This run uses the IHP SG13G2 PDK with a modified .lib file. The gates' delay, capacitance and power values were changed, so the results differ from those of the original IHP SG13G2. The other PDK files (.lef, .gds, wire RC) are unchanged.

--- config.mk ---
export PLATFORM = ihp-sg13g2
export DESIGN_NAME = noc_config_filereg_arbiter_flat
export DESIGN_NICKNAME = d
export VERILOG_FILES = /design/src/rtl/noc_config_filereg_arbiter_if.sv /design/src/rtl/noc_config_filereg_arbiter.sv /design/src/flat_wrapper.sv
export SDC_FILE = /design/constraint.sdc
export NUM_CORES = 1
export LEC_CHECK = 0
export BUFFER_PORTS_ARGS = -buffer_cell sg13g2_buf_2
export CORE_ASPECT_RATIO = 2
export CORE_UTILIZATION = 40
export DETAILED_ROUTE_END_ITERATION = 8
export LIB_FILES = /design/modified/sg13g2_stdcell_typ_1p20V_25C.lib
export MAX_ROUTING_LAYER = Metal4
export PLACE_DENSITY = 0.83
export SYNTH_ARGS = -nofsm -noshare
export SYNTH_HDL_FRONTEND = slang
export SYNTH_SLANG_ARGS = --single-unit
--- constraint.sdc ---
create_clock -name clk_i -period 1.7 [get_ports clk_i]
set_clock_uncertainty 0.15 [all_clocks]
set_input_delay 0.085 -clock clk_i [delete_from_list [all_inputs] [get_ports clk_i]]
set_output_delay 0.085 -clock clk_i [all_outputs]
set_load 0.05 [all_outputs]
--- src/rtl/noc_config_filereg_arbiter_if.sv ---
// Request/response and FileReg port bundle for noc_config_filereg_arbiter.
// slave = arbiter side, master = sources/FileReg side.
interface noc_config_filereg_arbiter_if #(
  parameter int NumRequesters = 2
);
  logic [NumRequesters-1:0]    req_valid_i;
  logic [NumRequesters*39-1:0] req_data_i;
  logic [NumRequesters-1:0]    req_ready_o;
  logic [NumRequesters-1:0]    resp_valid_o;
  logic [NumRequesters-1:0]    resp_ready_i;
  logic [42:0]                 resp_data_o;
  logic                        filereg_we_o;
  logic                        filereg_re_o;
  logic [4:0]                  filereg_addr_o;
  logic [31:0]                 filereg_wdata_o;
  logic [31:0]                 filereg_rdata_i;

  modport slave (
    input  req_valid_i,
    input  req_data_i,
    input  resp_ready_i,
    input  filereg_rdata_i,
    output req_ready_o,
    output resp_valid_o,
    output resp_data_o,
    output filereg_we_o,
    output filereg_re_o,
    output filereg_addr_o,
    output filereg_wdata_o
  );

  modport master (
    output req_valid_i,
    output req_data_i,
    output resp_ready_i,
    output filereg_rdata_i,
    input  req_ready_o,
    input  resp_valid_o,
    input  resp_data_o,
    input  filereg_we_o,
    input  filereg_re_o,
    input  filereg_addr_o,
    input  filereg_wdata_o
  );
endinterface

--- src/rtl/noc_config_filereg_arbiter.sv ---
// Round-robin arbiter sequencing config messages onto the FileReg port.
// Optional: NOC_CONFIG_FILEREG_WRITE_ACK_EN returns a response for writes.
module noc_config_filereg_arbiter #(
  parameter int NumRequesters = 2,
  parameter int NumRegisters  = 16,
  parameter int ReadLatency   = 1
) (
  input  logic        clk_i,
  input  logic        rst_i,
  input  logic [10:0] module_addr_i,
  noc_config_filereg_arbiter_if.slave bus,
  output logic        busy_o,
  output logic        err_o
);
  localparam int PW = (NumRequesters > 1) ?
    $clog2(NumRequesters) : 1;

  typedef enum logic [1:0] {
    IDLE, ISSUE, WAIT, RESP
  } state_t;

  state_t        state;
  logic [PW-1:0] rr_ptr;
  logic [PW-1:0] gnt_q;
  logic [PW-1:0] win;
  logic          win_vld;
  logic [38:0]   win_msg;
  logic [1:0]    win_cmd;
  logic [4:0]    win_reg;
  logic          win_in_range;
  logic [1:0]    cmd_q;
  logic          in_range_q;
  logic [2:0]    lat_cnt;
  logic          resp_vld_q;

  // round-robin search starting at the pointer
  always_comb begin
    int k;
    k       = 0;
    win     = '0;
    win_vld = 1'b0;
    win_msg = '0;
    for (int i = 0; i < NumRequesters; i++) begin
      k = int'(rr_ptr) + i;
      if (k >= NumRequesters) k = k - NumRequesters;
      if (!win_vld && bus.req_valid_i[k]) begin
        win_vld = 1'b1;
        win     = PW'(k);
        win_msg = bus.req_data_i[k*39 +: 39];
      end
    end
  end

  assign win_cmd      = win_msg[38:37];
  assign win_reg      = win_msg[36:32];
  assign win_in_range = int'({27'd0, win_reg}) < NumRegisters;

  // one-hot accept, only while idle and out of reset
  always_comb begin
    bus.req_ready_o = '0;
    if (state == IDLE && win_vld && !rst_i)
      bus.req_ready_o[win] = 1'b1;
  end

  // response valid is steered to the latched requester
  always_comb begin
    bus.resp_valid_o = '0;
    if (resp_vld_q)
      bus.resp_valid_o[gnt_q] = 1'b1;
  end

  assign busy_o = (state != IDLE);

  // access sequencer: accept, strobe, wait for read data, respond
  always_ff @(posedge clk_i or posedge rst_i) begin
    if (rst_i) begin
      state               <= IDLE;
      rr_ptr              <= '0;
      gnt_q               <= '0;
      cmd_q               <= '0;
      in_range_q          <= 1'b0;
      lat_cnt             <= '0;
      resp_vld_q          <= 1'b0;
      err_o               <= 1'b0;
      bus.resp_data_o     <= '0;
      bus.filereg_we_o    <= 1'b0;
      bus.filereg_re_o    <= 1'b0;
      bus.filereg_addr_o  <= '0;
      bus.filereg_wdata_o <= '0;
    end else begin
      unique case (state)
        IDLE: begin
          if (win_vld) begin
            state               <= ISSUE;
            gnt_q               <= win;
            rr_ptr              <= (win == PW'(NumRequesters - 1)) ?
                                   '0 : win + 1'b1;
            cmd_q               <= win_cmd;
            in_range_q          <= win_in_range;
            bus.filereg_addr_o  <= win_reg;
            bus.filereg_wdata_o <= win_msg[31:0];
            bus.filereg_we_o    <= (win_cmd == 2'b00) && win_in_range;
            bus.filereg_re_o    <= (win_cmd == 2'b01) && win_in_range;
            err_o               <= win_cmd[1] || !win_in_range;
          end
        end
        ISSUE: begin
          bus.filereg_we_o        <= 1'b0;
          bus.filereg_re_o        <= 1'b0;
          err_o                   <= 1'b0;
          bus.resp_data_o[42:32]  <= module_addr_i;
          if (cmd_q == 2'b01 && in_range_q) begin
            state   <= WAIT;
            lat_cnt <= 3'd1;
          end else if (cmd_q == 2'b01) begin
            state                 <= RESP;
            resp_vld_q            <= 1'b1;
            bus.resp_data_o[31:0] <= '0;
`ifdef NOC_CONFIG_FILEREG_WRITE_ACK_EN
          end else if (cmd_q == 2'b00) begin
            state                 <= RESP;
            resp_vld_q            <= 1'b1;
            bus.resp_data_o[31:0] <= in_range_q ?
                                     bus.filereg_wdata_o : '0;
`endif
          end else begin
            state <= IDLE;
          end
        end
        WAIT: begin
          if (lat_cnt == 3'(ReadLatency)) begin
            state                 <= RESP;
            resp_vld_q            <= 1'b1;
            bus.resp_data_o[31:0] <= bus.filereg_rdata_i;
          end else begin
            lat_cnt <= lat_cnt + 3'd1;
          end
        end
        RESP: begin
          if (bus.resp_ready_i[gnt_q]) begin
            state      <= IDLE;
            resp_vld_q <= 1'b0;
          end
        end
      endcase
    end
  end
endmodule

--- src/flat_wrapper.sv ---
// flat-port wrapper written by rule: the top's interface ports become plain ports
module noc_config_filereg_arbiter_flat 
#(
  parameter int NumRequesters = 2,
  parameter int NumRegisters  = 16,
  parameter int ReadLatency   = 1
)
  (clk_i, rst_i, module_addr_i, busy_o, err_o, bus_req_valid_i, bus_req_data_i, bus_resp_ready_i, bus_filereg_rdata_i, bus_req_ready_o, bus_resp_valid_o, bus_resp_data_o, bus_filereg_we_o, bus_filereg_re_o, bus_filereg_addr_o, bus_filereg_wdata_o);
  noc_config_filereg_arbiter_if #(.NumRequesters(NumRequesters)) bus_i ();
  input  logic clk_i;
  input  logic rst_i;
  input  logic [10:0] module_addr_i;
  output logic busy_o;
  output logic err_o;
  input wire logic [$bits(bus_i.req_valid_i)-1:0] bus_req_valid_i;
  input wire logic [$bits(bus_i.req_data_i)-1:0] bus_req_data_i;
  input wire logic [$bits(bus_i.resp_ready_i)-1:0] bus_resp_ready_i;
  input wire logic [$bits(bus_i.filereg_rdata_i)-1:0] bus_filereg_rdata_i;
  output wire logic [$bits(bus_i.req_ready_o)-1:0] bus_req_ready_o;
  output wire logic [$bits(bus_i.resp_valid_o)-1:0] bus_resp_valid_o;
  output wire logic [$bits(bus_i.resp_data_o)-1:0] bus_resp_data_o;
  output wire logic [$bits(bus_i.filereg_we_o)-1:0] bus_filereg_we_o;
  output wire logic [$bits(bus_i.filereg_re_o)-1:0] bus_filereg_re_o;
  output wire logic [$bits(bus_i.filereg_addr_o)-1:0] bus_filereg_addr_o;
  output wire logic [$bits(bus_i.filereg_wdata_o)-1:0] bus_filereg_wdata_o;
  assign bus_i.req_valid_i = bus_req_valid_i;
  assign bus_i.req_data_i = bus_req_data_i;
  assign bus_i.resp_ready_i = bus_resp_ready_i;
  assign bus_i.filereg_rdata_i = bus_filereg_rdata_i;
  assign bus_req_ready_o = bus_i.req_ready_o;
  assign bus_resp_valid_o = bus_i.resp_valid_o;
  assign bus_resp_data_o = bus_i.resp_data_o;
  assign bus_filereg_we_o = bus_i.filereg_we_o;
  assign bus_filereg_re_o = bus_i.filereg_re_o;
  assign bus_filereg_addr_o = bus_i.filereg_addr_o;
  assign bus_filereg_wdata_o = bus_i.filereg_wdata_o;
  noc_config_filereg_arbiter #(.NumRequesters(NumRequesters), .NumRegisters(NumRegisters), .ReadLatency(ReadLatency)) u_core (.clk_i(clk_i), .rst_i(rst_i), .module_addr_i(module_addr_i), .bus(bus_i), .busy_o(busy_o), .err_o(err_o));
endmodule
--- ihp-sg13g2_excerpts/config.mk ---
# From ihp-sg13g2/config.mk (excerpt)
# A value set with ?= is a default, which the design's own settings replace.
export DONT_USE_CELLS += \
sg13g2_lgcp_1 \
sg13g2_sighold \
sg13g2_slgcp_1 \
sg13g2_dfrbp_2
export IO_PLACER_V ?= Metal2
export IO_PLACER_H ?= Metal3
export CORE_MARGIN ?= 17.5
export PLACE_DENSITY ?= 0.65
export MIN_ROUTING_LAYER    ?= Metal2
export MAX_ROUTING_LAYER    ?= Metal5
--- ihp-sg13g2_excerpts/tech.lef ---
# From ihp-sg13g2/lef/sg13g2_tech.lef (excerpt)
LAYER Metal1
  TYPE ROUTING ;
  DIRECTION HORIZONTAL ;
  PITCH 0.42 ;
  WIDTH 0.16 ;
END Metal1
LAYER Metal2
  TYPE ROUTING ;
  DIRECTION VERTICAL ;
  PITCH 0.48 ;
  WIDTH 0.20 ;
END Metal2
LAYER Metal3
  TYPE ROUTING ;
  DIRECTION HORIZONTAL ;
  PITCH 0.42 ;
  WIDTH 0.20 ;
END Metal3
LAYER Metal4
  TYPE ROUTING ;
  DIRECTION VERTICAL ;
  PITCH 0.48 ;
  WIDTH 0.20 ;
END Metal4
LAYER Metal5
  TYPE ROUTING ;
  DIRECTION HORIZONTAL ;
  PITCH 0.42 ;
  WIDTH 0.20 ;
END Metal5
# From ihp-sg13g2/lef/sg13g2_stdcell.lef (excerpt)
SITE CoreSite
  CLASS CORE ;
  SIZE 0.48 BY 3.78 ;
END CoreSite
--- ihp-sg13g2_excerpts/setRC.tcl ---
# From ihp-sg13g2/setRC.tcl (excerpt)
# kohm/um and pF/um, for estimates until the routed wires are extracted.
set_layer_rc -layer Metal2 -resistance 2.53519E-03 -capacitance 1.69121E-04
set_layer_rc -layer Metal3 -resistance 1.54329E-03 -capacitance 1.82832E-04
set_layer_rc -layer Metal4 -resistance 6.31424E-04 -capacitance 1.66454E-04
set_layer_rc -layer Metal5 -resistance 6.84051E-04 -capacitance 8.57431E-05
set_wire_rc -signal -resistance 2.07259E-03 -capacitance 1.73072E-04
set_wire_rc -clock -resistance 2.48603E-03 -capacitance 1.44812E-04
--- ihp-sg13g2_excerpts/modified/cells.lib ---
/* modified .lib: these are not the original PDK's values */
/* An excerpt, not the whole library; the values are the modified ones that the flow read. Cells:
   for some kinds of gate, the type with the most total area after synthesis. It also covers part of
   the worst setup path after layout. Some of that path's arcs have their delay table, with only the
   index points near the path's slews and loads. Where several tables fit an arc's edges, the
   slowest sets its delay; tables that set no delay on this path are left out. Further tables are
   examples, with their first few index points only. Other cells, attributes and tables are omitted.
   */
/* /design/modified/sg13g2_stdcell_typ_1p20V_25C.lib (modified) */
library (sg13g2_stdcell_typ_1p20V_25C) {
  delay_model : table_lookup;
  capacitive_load_unit (1,pf);
  leakage_power_unit : "1pW";
  time_unit : "1ns";
  voltage_unit : "1V";
  nom_voltage : 1.2;
  power_lut_template (POWER_7x7ds1) {
    variable_1 : input_transition_time;
    variable_2 : total_output_net_capacitance;
  }
  lu_table_template (TIMING_DELAY_7x7ds1) {
    variable_1 : input_net_transition;
    variable_2 : total_output_net_capacitance;
  }
  power_lut_template (passive_POWER_7x1ds1) {
    variable_1 : input_transition_time;
  }
  cell (sg13g2_a22oi_1) {
    area : 10.8486;
    cell_leakage_power : 311.058;
    pin (Y) {
      direction : "output";
      function : "!((A1*A2)+(B1*B2))";
      timing () {
        related_pin : "A2";
        timing_sense : negative_unate;
        timing_type : combinational;
        when : "(A1 * B1)";
        cell_fall (TIMING_DELAY_7x7ds1) {
          index_1 ("0.0186, 0.0966, 0.174");
          index_2 ("0.001, 0.0234");
          values ( \
            "0.0445117, 0.131884", \
            "0.0722854, 0.166229", \
            "0.0911805, 0.196276" \
          );
        }
      }
      internal_power () {
        related_pin : "B2";
        rise_power (POWER_7x7ds1) {
          index_1 ("0.0186, 0.0966");
          index_2 ("0.001, 0.0234");
          values ( \
            "0.00281697, 0.00308297", \
            "0.0025287, 0.00283682" \
          );
        }
      }
    }
    pin (A1) {
      direction : "input";
      capacitance : 0.00207942;
    }
    pin (A2) {
      direction : "input";
      capacitance : 0.00207411;
    }
    pin (B1) {
      direction : "input";
      capacitance : 0.00203537;
    }
    pin (B2) {
      direction : "input";
      capacitance : 0.00202031;
    }
  }
  cell (sg13g2_and2_1) {
    area : 9.072;
    cell_leakage_power : 312.375;
    pin (X) {
      direction : "output";
      function : "(A*B)";
    }
    pin (A) {
      direction : "input";
      capacitance : 0.00172894;
    }
    pin (B) {
      direction : "input";
      capacitance : 0.00172456;
    }
  }
  cell (sg13g2_and2_2) {
    area : 10.8864;
    pin (X) {
      direction : "output";
      function : "(A*B)";
      timing () {
        related_pin : "B";
        timing_sense : positive_unate;
        timing_type : combinational;
        cell_rise (TIMING_DELAY_7x7ds1) {
          index_1 ("0.0186, 0.0966");
          index_2 ("0.001, 0.0468");
          values ( \
            "0.127845, 0.243043", \
            "0.177579, 0.293821" \
          );
        }
      }
    }
    pin (A) {
      direction : "input";
      capacitance : 0.00172628;
    }
    pin (B) {
      direction : "input";
      capacitance : 0.00173619;
    }
  }
  cell (sg13g2_buf_8) {
    area : 23.5872;
    cell_leakage_power : 720.398;
    pin (X) {
      direction : "output";
      function : "A";
    }
    pin (A) {
      direction : "input";
      capacitance : 0.00719526;
    }
  }
  cell (sg13g2_dfrbpq_1) {
    area : 48.9888;
    cell_leakage_power : 796.405;
    pin (Q) {
      direction : "output";
      function : "IQ";
    }
    pin (CLK) {
      direction : "input";
      capacitance : 0.00185569;
      internal_power () {
        rise_power (passive_POWER_7x1ds1) {
          index_1 ("0.0186, 0.0966, 0.174");
          values ( \
            "0.0118201, 0.0114067, 0.011435" \
          );
        }
      }
    }
    pin (D) {
      direction : "input";
      capacitance : 0.000951145;
    }
    pin (RESET_B) {
      direction : "input";
      capacitance : 0.00340806;
    }
    ff (IQ,IQN) {
      clear : "RESET_B'";
      clocked_on : "CLK";
      next_state : "D";
    }
  }
  cell (sg13g2_dfrbpq_2) {
    area : 50.8032;
    pin (Q) {
      direction : "output";
      function : "IQ";
      timing () {
        related_pin : "CLK";
        timing_sense : non_unate;
        timing_type : rising_edge;
        cell_rise (TIMING_DELAY_7x7ds1) {
          index_1 ("0.0186, 0.0966");
          index_2 ("0.001, 0.0468");
          values ( \
            "0.251219, 0.358868", \
            "0.307542, 0.415177" \
          );
        }
      }
    }
    pin (CLK) {
      direction : "input";
      capacitance : 0.00186197;
    }
    pin (D) {
      direction : "input";
      capacitance : 0.000953598;
    }
    pin (RESET_B) {
      direction : "input";
      capacitance : 0.00343758;
    }
    ff (IQ,IQN) {
      clear : "RESET_B'";
      clocked_on : "CLK";
      next_state : "D";
    }
  }
  cell (sg13g2_dlygate4sd3_1) {
    area : 16.3296;
    pin (X) {
      direction : "output";
      function : "A";
      timing () {
        related_pin : "A";
        timing_sense : positive_unate;
        timing_type : combinational;
        cell_fall (TIMING_DELAY_7x7ds1) {
          index_1 ("0.0186, 0.0966");
          index_2 ("0.001, 0.0234");
          values ( \
            "0.427127, 0.520092", \
            "0.478469, 0.571406" \
          );
        }
      }
    }
    pin (A) {
      direction : "input";
      capacitance : 0.00126147;
    }
  }
  cell (sg13g2_inv_1) {
    area : 5.4432;
    cell_leakage_power : 66.7834;
    pin (Y) {
      direction : "output";
      function : "!(A)";
      timing () {
        related_pin : "A";
        timing_sense : negative_unate;
        timing_type : combinational;
        cell_rise (TIMING_DELAY_7x7ds1) {
          index_1 ("0.0186, 0.0966, 0.174");
          index_2 ("0.001, 0.0234, 0.039");
          values ( \
            "0.0211816, 0.0874438, 0.131981", \
            "0.0410284, 0.1312, 0.177512", \
            "0.0509431, 0.165861, 0.217574" \
          );
        }
      }
    }
    pin (A) {
      direction : "input";
      capacitance : 0.00226529;
    }
  }
  cell (sg13g2_mux2_1) {
    area : 18.144;
    cell_leakage_power : 288.217;
    pin (X) {
      direction : "output";
      function : "(!S*A0)+(S*A1)";
      timing () {
        related_pin : "A0";
        timing_sense : positive_unate;
        timing_type : combinational;
        cell_rise (TIMING_DELAY_7x7ds1) {
          index_1 ("0.0186, 0.0966");
          index_2 ("0.001, 0.0234, 0.039");
          values ( \
            "0.0800954, 0.151691, 0.196694", \
            "0.1161, 0.188033, 0.233133" \
          );
        }
      }
      internal_power () {
        related_pin : "S";
        rise_power (POWER_7x7ds1) {
          index_1 ("0.0186, 0.0966");
          index_2 ("0.001, 0.0234");
          values ( \
            "0.0135244, 0.0140915", \
            "0.0133883, 0.0139266" \
          );
        }
      }
    }
    pin (A0) {
      direction : "input";
      capacitance : 0.0025303;
    }
    pin (A1) {
      direction : "input";
      capacitance : 0.002625;
    }
    pin (S) {
      direction : "input";
      capacitance : 0.00459578;
    }
  }
  cell (sg13g2_nand2_1) {
    area : 7.2576;
    cell_leakage_power : 89.3702;
    pin (Y) {
      direction : "output";
      function : "!(A*B)";
    }
    pin (A) {
      direction : "input";
      capacitance : 0.00291479;
    }
    pin (B) {
      direction : "input";
      capacitance : 0.0030079;
    }
  }
  cell (sg13g2_nand2b_2) {
    area : 14.5152;
    pin (Y) {
      direction : "output";
      function : "!(!A_N*B)";
      timing () {
        related_pin : "A_N";
        timing_sense : positive_unate;
        timing_type : combinational;
        cell_rise (TIMING_DELAY_7x7ds1) {
          index_1 ("0.0186, 0.0966, 0.174");
          index_2 ("0.001, 0.0468, 0.078");
          values ( \
            "0.0835175, 0.167563, 0.221116", \
            "0.131996, 0.216815, 0.270395", \
            "0.164749, 0.250959, 0.304334" \
          );
        }
      }
    }
    pin (A_N) {
      direction : "input";
      capacitance : 0.00222168;
    }
    pin (B) {
      direction : "input";
      capacitance : 0.00567182;
    }
  }
  cell (sg13g2_nor2_1) {
    area : 7.2576;
    cell_leakage_power : 91.2159;
    pin (Y) {
      direction : "output";
      function : "!(A+B)";
      timing () {
        related_pin : "A";
        timing_sense : negative_unate;
        timing_type : combinational;
        cell_rise (TIMING_DELAY_7x7ds1) {
          index_1 ("0.0186, 0.0966");
          index_2 ("0.001, 0.0234, 0.039");
          values ( \
            "0.0432063, 0.178105, 0.270577", \
            "0.0675789, 0.210161, 0.302945" \
          );
        }
      }
    }
    pin (A) {
      direction : "input";
      capacitance : 0.00228051;
    }
    pin (B) {
      direction : "input";
      capacitance : 0.00218929;
    }
  }
  cell (sg13g2_o21ai_1) {
    area : 9.072;
    cell_leakage_power : 173.497;
    pin (Y) {
      direction : "output";
      function : "!((A1+A2)*B1)";
      timing () {
        related_pin : "A1";
        timing_sense : negative_unate;
        timing_type : combinational;
        cell_rise (TIMING_DELAY_7x7ds1) {
          index_1 ("0.0186, 0.0966, 0.174");
          index_2 ("0.001, 0.0234");
          values ( \
            "0.0608258, 0.203501", \
            "0.086767, 0.232989", \
            "0.103634, 0.258226" \
          );
        }
      }
    }
    pin (A1) {
      direction : "input";
      capacitance : 0.00293325;
    }
    pin (A2) {
      direction : "input";
      capacitance : 0.00290632;
    }
    pin (B1) {
      direction : "input";
      capacitance : 0.00279238;
    }
  }
  cell (sg13g2_or2_1) {
    area : 9.072;
    cell_leakage_power : 240.131;
    pin (X) {
      direction : "output";
      function : "(A+B)";
      timing () {
        related_pin : "A";
        timing_sense : positive_unate;
        timing_type : combinational;
        cell_rise (TIMING_DELAY_7x7ds1) {
          index_1 ("0.0186, 0.0966");
          index_2 ("0.001, 0.0234");
          values ( \
            "0.0783497, 0.170054", \
            "0.130007, 0.222439" \
          );
        }
      }
    }
    pin (A) {
      direction : "input";
      capacitance : 0.0021725;
    }
    pin (B) {
      direction : "input";
      capacitance : 0.00202147;
    }
  }
  cell (sg13g2_xor2_1) {
    area : 14.5152;
    cell_leakage_power : 253.199;
    pin (X) {
      direction : "output";
      function : "(A^B)";
      timing () {
        related_pin : "A";
        timing_sense : non_unate;
        timing_type : combinational;
        cell_rise (TIMING_DELAY_7x7ds1) {
          index_1 ("0.0186, 0.0966");
          index_2 ("0.001, 0.0234, 0.039");
          values ( \
            "0.0599007, 0.19448, 0.286654", \
            "0.0890864, 0.228242, 0.320716" \
          );
        }
      }
    }
    pin (A) {
      direction : "input";
      capacitance : 0.00448131;
    }
    pin (B) {
      direction : "input";
      capacitance : 0.00400578;
    }
  }
}
Results with the modified .lib:
# Cells and area after synthesis, for the excerpt's cell types
# synth_cells_by_type
cell_type	count	area_um2
dfrbpq_1	94	4604.9
mux2_1	45	816.5
a22oi_1	40	433.9
and2_1	40	362.9
nor2_1	41	297.6
buf_8	9	212.3
o21ai_1	15	136.1
nand2_1	7	50.8
inv_1	8	43.5
or2_1	4	36.3
nand2b_2	1	14.5
xor2_1	1	14.5
other types (15)	83	1014.2
total	388	8038.1

# Slew, load and delay along the final worst setup path
# Loads are pin plus wire capacitance. Wire resistance can move a delay away from a plain table lookup.
# layout_path_start
path_type	reg2reg
launch_clock_arrival_ns	0.3264
# layout_path_arcs
cell_type	pins	edge_in_out	wire_delay_in_ns	input_slew_ns	load_pF	arc_delay_ns
dfrbpq_2	CLK->Q	rise->rise	0.0000	0.0331	0.0121	0.2878
nand2b_2	A_N->Y	rise->rise	0.0000	0.0576	0.0101	0.1246
and2_2	B->X	rise->rise	0.0001	0.0475	0.0062	0.1594
buf_2	A->X	rise->rise	0.0000	0.0491	0.0213	0.1213
a22oi_1	A2->Y	rise->fall	0.0002	0.0640	0.0026	0.0674
dlygate4sd3_1	A->X	fall->fall	0.0000	0.0492	0.0087	0.4792
a21oi_2	A2->Y	fall->rise	0.0001	0.0632	0.0090	0.0837
# layout_capture
t_arrival_ns	1.6504
required_time_ns	1.6899
slack_ns	0.0395

Results with the modified .lib:
==> results.toml <==
[cells_and_area]
drive_above_1_share = 0.357
area_growth_pct = 59.3
fin_util = 0.652
layout.cells.most_common_list = "buf_2 (225), dlygate4sd3_1 (124), dfrbpq_1 (92)"
diodes = 0
layout_commonest_cell = "buf_2"
final_area_um2 = 12800
layout.nets = 908

[status]
run_status = "complete, but fails checks"
failed_checks = "fanout limit"

[setup_path]
crit_slowest_cell = "dlygate4sd3_1"
max_stage_delay_ns = 0.48
reg2regPathDepth = 6
path_buf_inv = 2
crit_required_ns = 1.69
worstPathArrival_ns = 1.65
timing.reg2reg.setup_slack_ns = 0.04
critical_path_class = "reg2reg"
end_kind = "flip-flop"
worst_r2r_startpoint = "u_core.rr_ptr"
reg2reg_to = "u_core.bus.filereg_wdata_o[26]"
critPathMaxFanout = 5
path_cells = "nand2b_2, and2_2, buf_2, a22oi_1, dlygate4sd3_1, a21oi_2"
critical-path-top-delay-family = "buffers and inverters"
startpoint_type = "flip-flop"

[cts]
cts_max_level = 4
cts_buffer_depth = 2
cts_buffers = 17
clk_latency_ns = 0.33
cts_tree = "built"
cts_sinks = 94
root_buffer = "buf_8"
clkTransAtPathRegs_ns = 0.03

[pwr]
cellLeakagePower_nw = 758
p_int_mw = 8.33
vdd_drop_max_v = 0.00788
pwr-share-seq = 0.422
netSwitchingPower_mw = 3.88
clock_power_share = 0.181
p_per_area_nw_per_um2 = 954
combPwrFrac = 0.397
sw_frac_of_total = 0.317
power_mw = 12.2

[floorplan]
coreArea_um2 = 19600
die-area_um2 = 31800
start_util = 0.410
die_h_um = 235
rows = 52
num_tap_cells = 0
io_pins = 215
die_w_um = 135

[worst_hold_path]
holdPathEnd = "u_core.cmd_q[0]"
whs_path_depth = 4
hold_start = "bus_req_data_i[37]"
hold_path_class = "in2reg"

[drt]
first_pass_iters = 4
ant_nets = 0
via_per_inst = 6.09
drtIter0Drc = 357
wl_per_cell_um = 34.7
drcViolationCount = 0
routed-via-count = 4759
wl_um = 27100

[sta]
fmax_ghz = 0.602
period_share = 0.977
worstMarginPinSlew_ns = 0.282
period_needed_ns = 1.66
hold_viol = 0
setup_slack_ns = 0.0395
setup-tns-final_ns = 0
max_slew_margin = 0.887
setup_viol = 0
drv_slew = 0
drv_fanout = 1
rsz0062_at_grt = "false"

[logic_synthesis]
synth_cells = 388
syn_area_per_cell_um2 = 20.7
syn-num-nets = 515
synth_seq_cells = 94
yosysSeqAreaShare = 0.573
ys_types = 27
synth_area_um2 = 8040
ys_warn_count = 1

[global_route]
grt_pass1_vias = 4867
grt_pass1_wl_um = 39200
grt_max_degree = 17
antenna_found_initial = 0
groute.usage.overall = 0.158
grt_overflow = 0

[placed_design]
gp_congestion = 0.785
place_area_um2 = 9930
hpwl_um = 16900
io_buffer_count = 214
preCtsSetupSlack_ns = 0.105

[job]
drv_cap = 0
stage by stage:
step | instances | hold WS (ns)
floorplan | 388 | 0.0553
global placement | 633 | 0.153
detailed placement | 633 | 0.155
CTS | 777 | 0.00296
global route | 781 | 0.0155
finish | 781 | 0.00733
power groups by stage:
stage / logic [mW] / clock network [mW] / registers (mW)
2_1_floorplan: 1.88 / 0 / 6.56
3_3_place_gp: 4.35 / 0 / 5.07
3_5_place_dp: 4.44 / 0 / 5.12
4_1_cts: 4.69 / 2.20 / 5.10
5_1_grt: 5.05 / 2.29 / 5.22
6_report: 4.85 / 2.21 / 5.15
metal layers:
layer,wire [um],up-vias,global-route usage
Metal5,0,-,-
Metal4,1580,0,0.0128
Metal3,12200,226,0.174
Metal2,13300,2316,0.283
Metal1,-,2217,-
worst max path at each step:
stage	from	end	slack (ns)	cells after the start
4_1_cts	u_core.rr_ptr	bus_req_ready_o[0]	0.01	5
3_3_place_gp	u_core.state[0]	u_core.bus.resp_data_o[14]	0.17	6
6_report	u_core.rr_ptr	u_core.bus.filereg_wdata_o[26]	0.04	6
2_1_floorplan	rst_i	bus_req_ready_o[0]	0.33	2
5_1_grt	u_core.rr_ptr	bus_req_ready_o[0]	0.007	5
3_5_place_dp	u_core.state[0]	u_core.bus.resp_data_o[12]	0.10	6
kinds of logic after synthesis:
family	Yosys count	synth area share
and+or+nand+nor	111	0.118
AOI/OAI and AO/OA	99	0.137
DFF	94	0.573
muxes	45	0.102
buffers and inverters	38	0.0695
xor gates and xnor gates	1	0.00181
what timing repair did:
| action | CTS | global route |
|---|---|---|
| pin swaps | 0 | 2 |
| cloned | 0 | 0 |
| hold endpoints to repair | 84 | 0 |
| gates resized for setup | 5 | 9 |
| setup buffers | 1 | 4 |
| endpoints found under the setup margin | 2 | 27 |
| hold buffers | 124 | 0 |
synth_stat cells:
cell type | instances | area, um^2
nand3b_1 | 2 | 25.4
nand4_1 | 1 | 10.9
a21o_1 | 1 | 12.7
nor2_2 | 2 | 21.8
inv_1 | 8 | 43.5
buf_1 | 4 | 29.0
o21ai_1 | 15 | 136
nor2_1 | 41 | 298
and2_1 | 40 | 363
xor2_1 | 1 | 14.5
buf_16 | 3 | 136
nor3_1 | 2 | 18.1
a22oi_1 | 40 | 434
a21oi_2 | 23 | 334
nand3_1 | 2 | 18.1
dfrbpq_1 | 94 | 4600
and3_1 | 2 | 25.4
mux2_1 | 45 | 816
buf_8 | 9 | 212
buf_4 | 2 | 29.0
buf_2 | 12 | 109
nand2b_2 | 1 | 14.5
or2_1 | 4 | 36.3
nand2b_1 | 3 | 27.2
nand2_1 | 7 | 50.8
nor2b_1 | 4 | 36.3
a21oi_1 | 20 | 181
final cells by class:
type | instances | area (um^2)
clock buffers | 19 | 764
multi-input cells | 256 | 2890
flip-flops and latches | 94 | 4610
fillers | 817 | 6820
repair buffers | 404 | 4500
inverters | 8 | 45.4
state kept, by name, summed over array words and instances (netlist names):
| register | count |
|---|---|
| u_core.state | 2 |
| u_core.bus.filereg_wdata_o | 32 |
| u_core.bus.filereg_addr_o | 5 |
| u_core.bus.resp_data_o | 43 |
| u_core.bus.filereg_we_o | 1 |
| u_core.gnt_q | 1 |
| u_core.lat_cnt | 3 |
| u_core.bus.filereg_re_o | 1 |
| u_core.in_range_q | 1 |
| u_core.resp_vld_q | 1 |
| u_core.rr_ptr | 1 |
| u_core.cmd_q | 2 |
| u_core.err_o | 1 |
tightest hold or removal path, stage by stage:
cell     delay, ns
buf_2         0.08
and2_1        0.11
a22oi_1       0.11
o21ai_1       0.06
No activity file was read; power rests on OpenSTA's default activity.
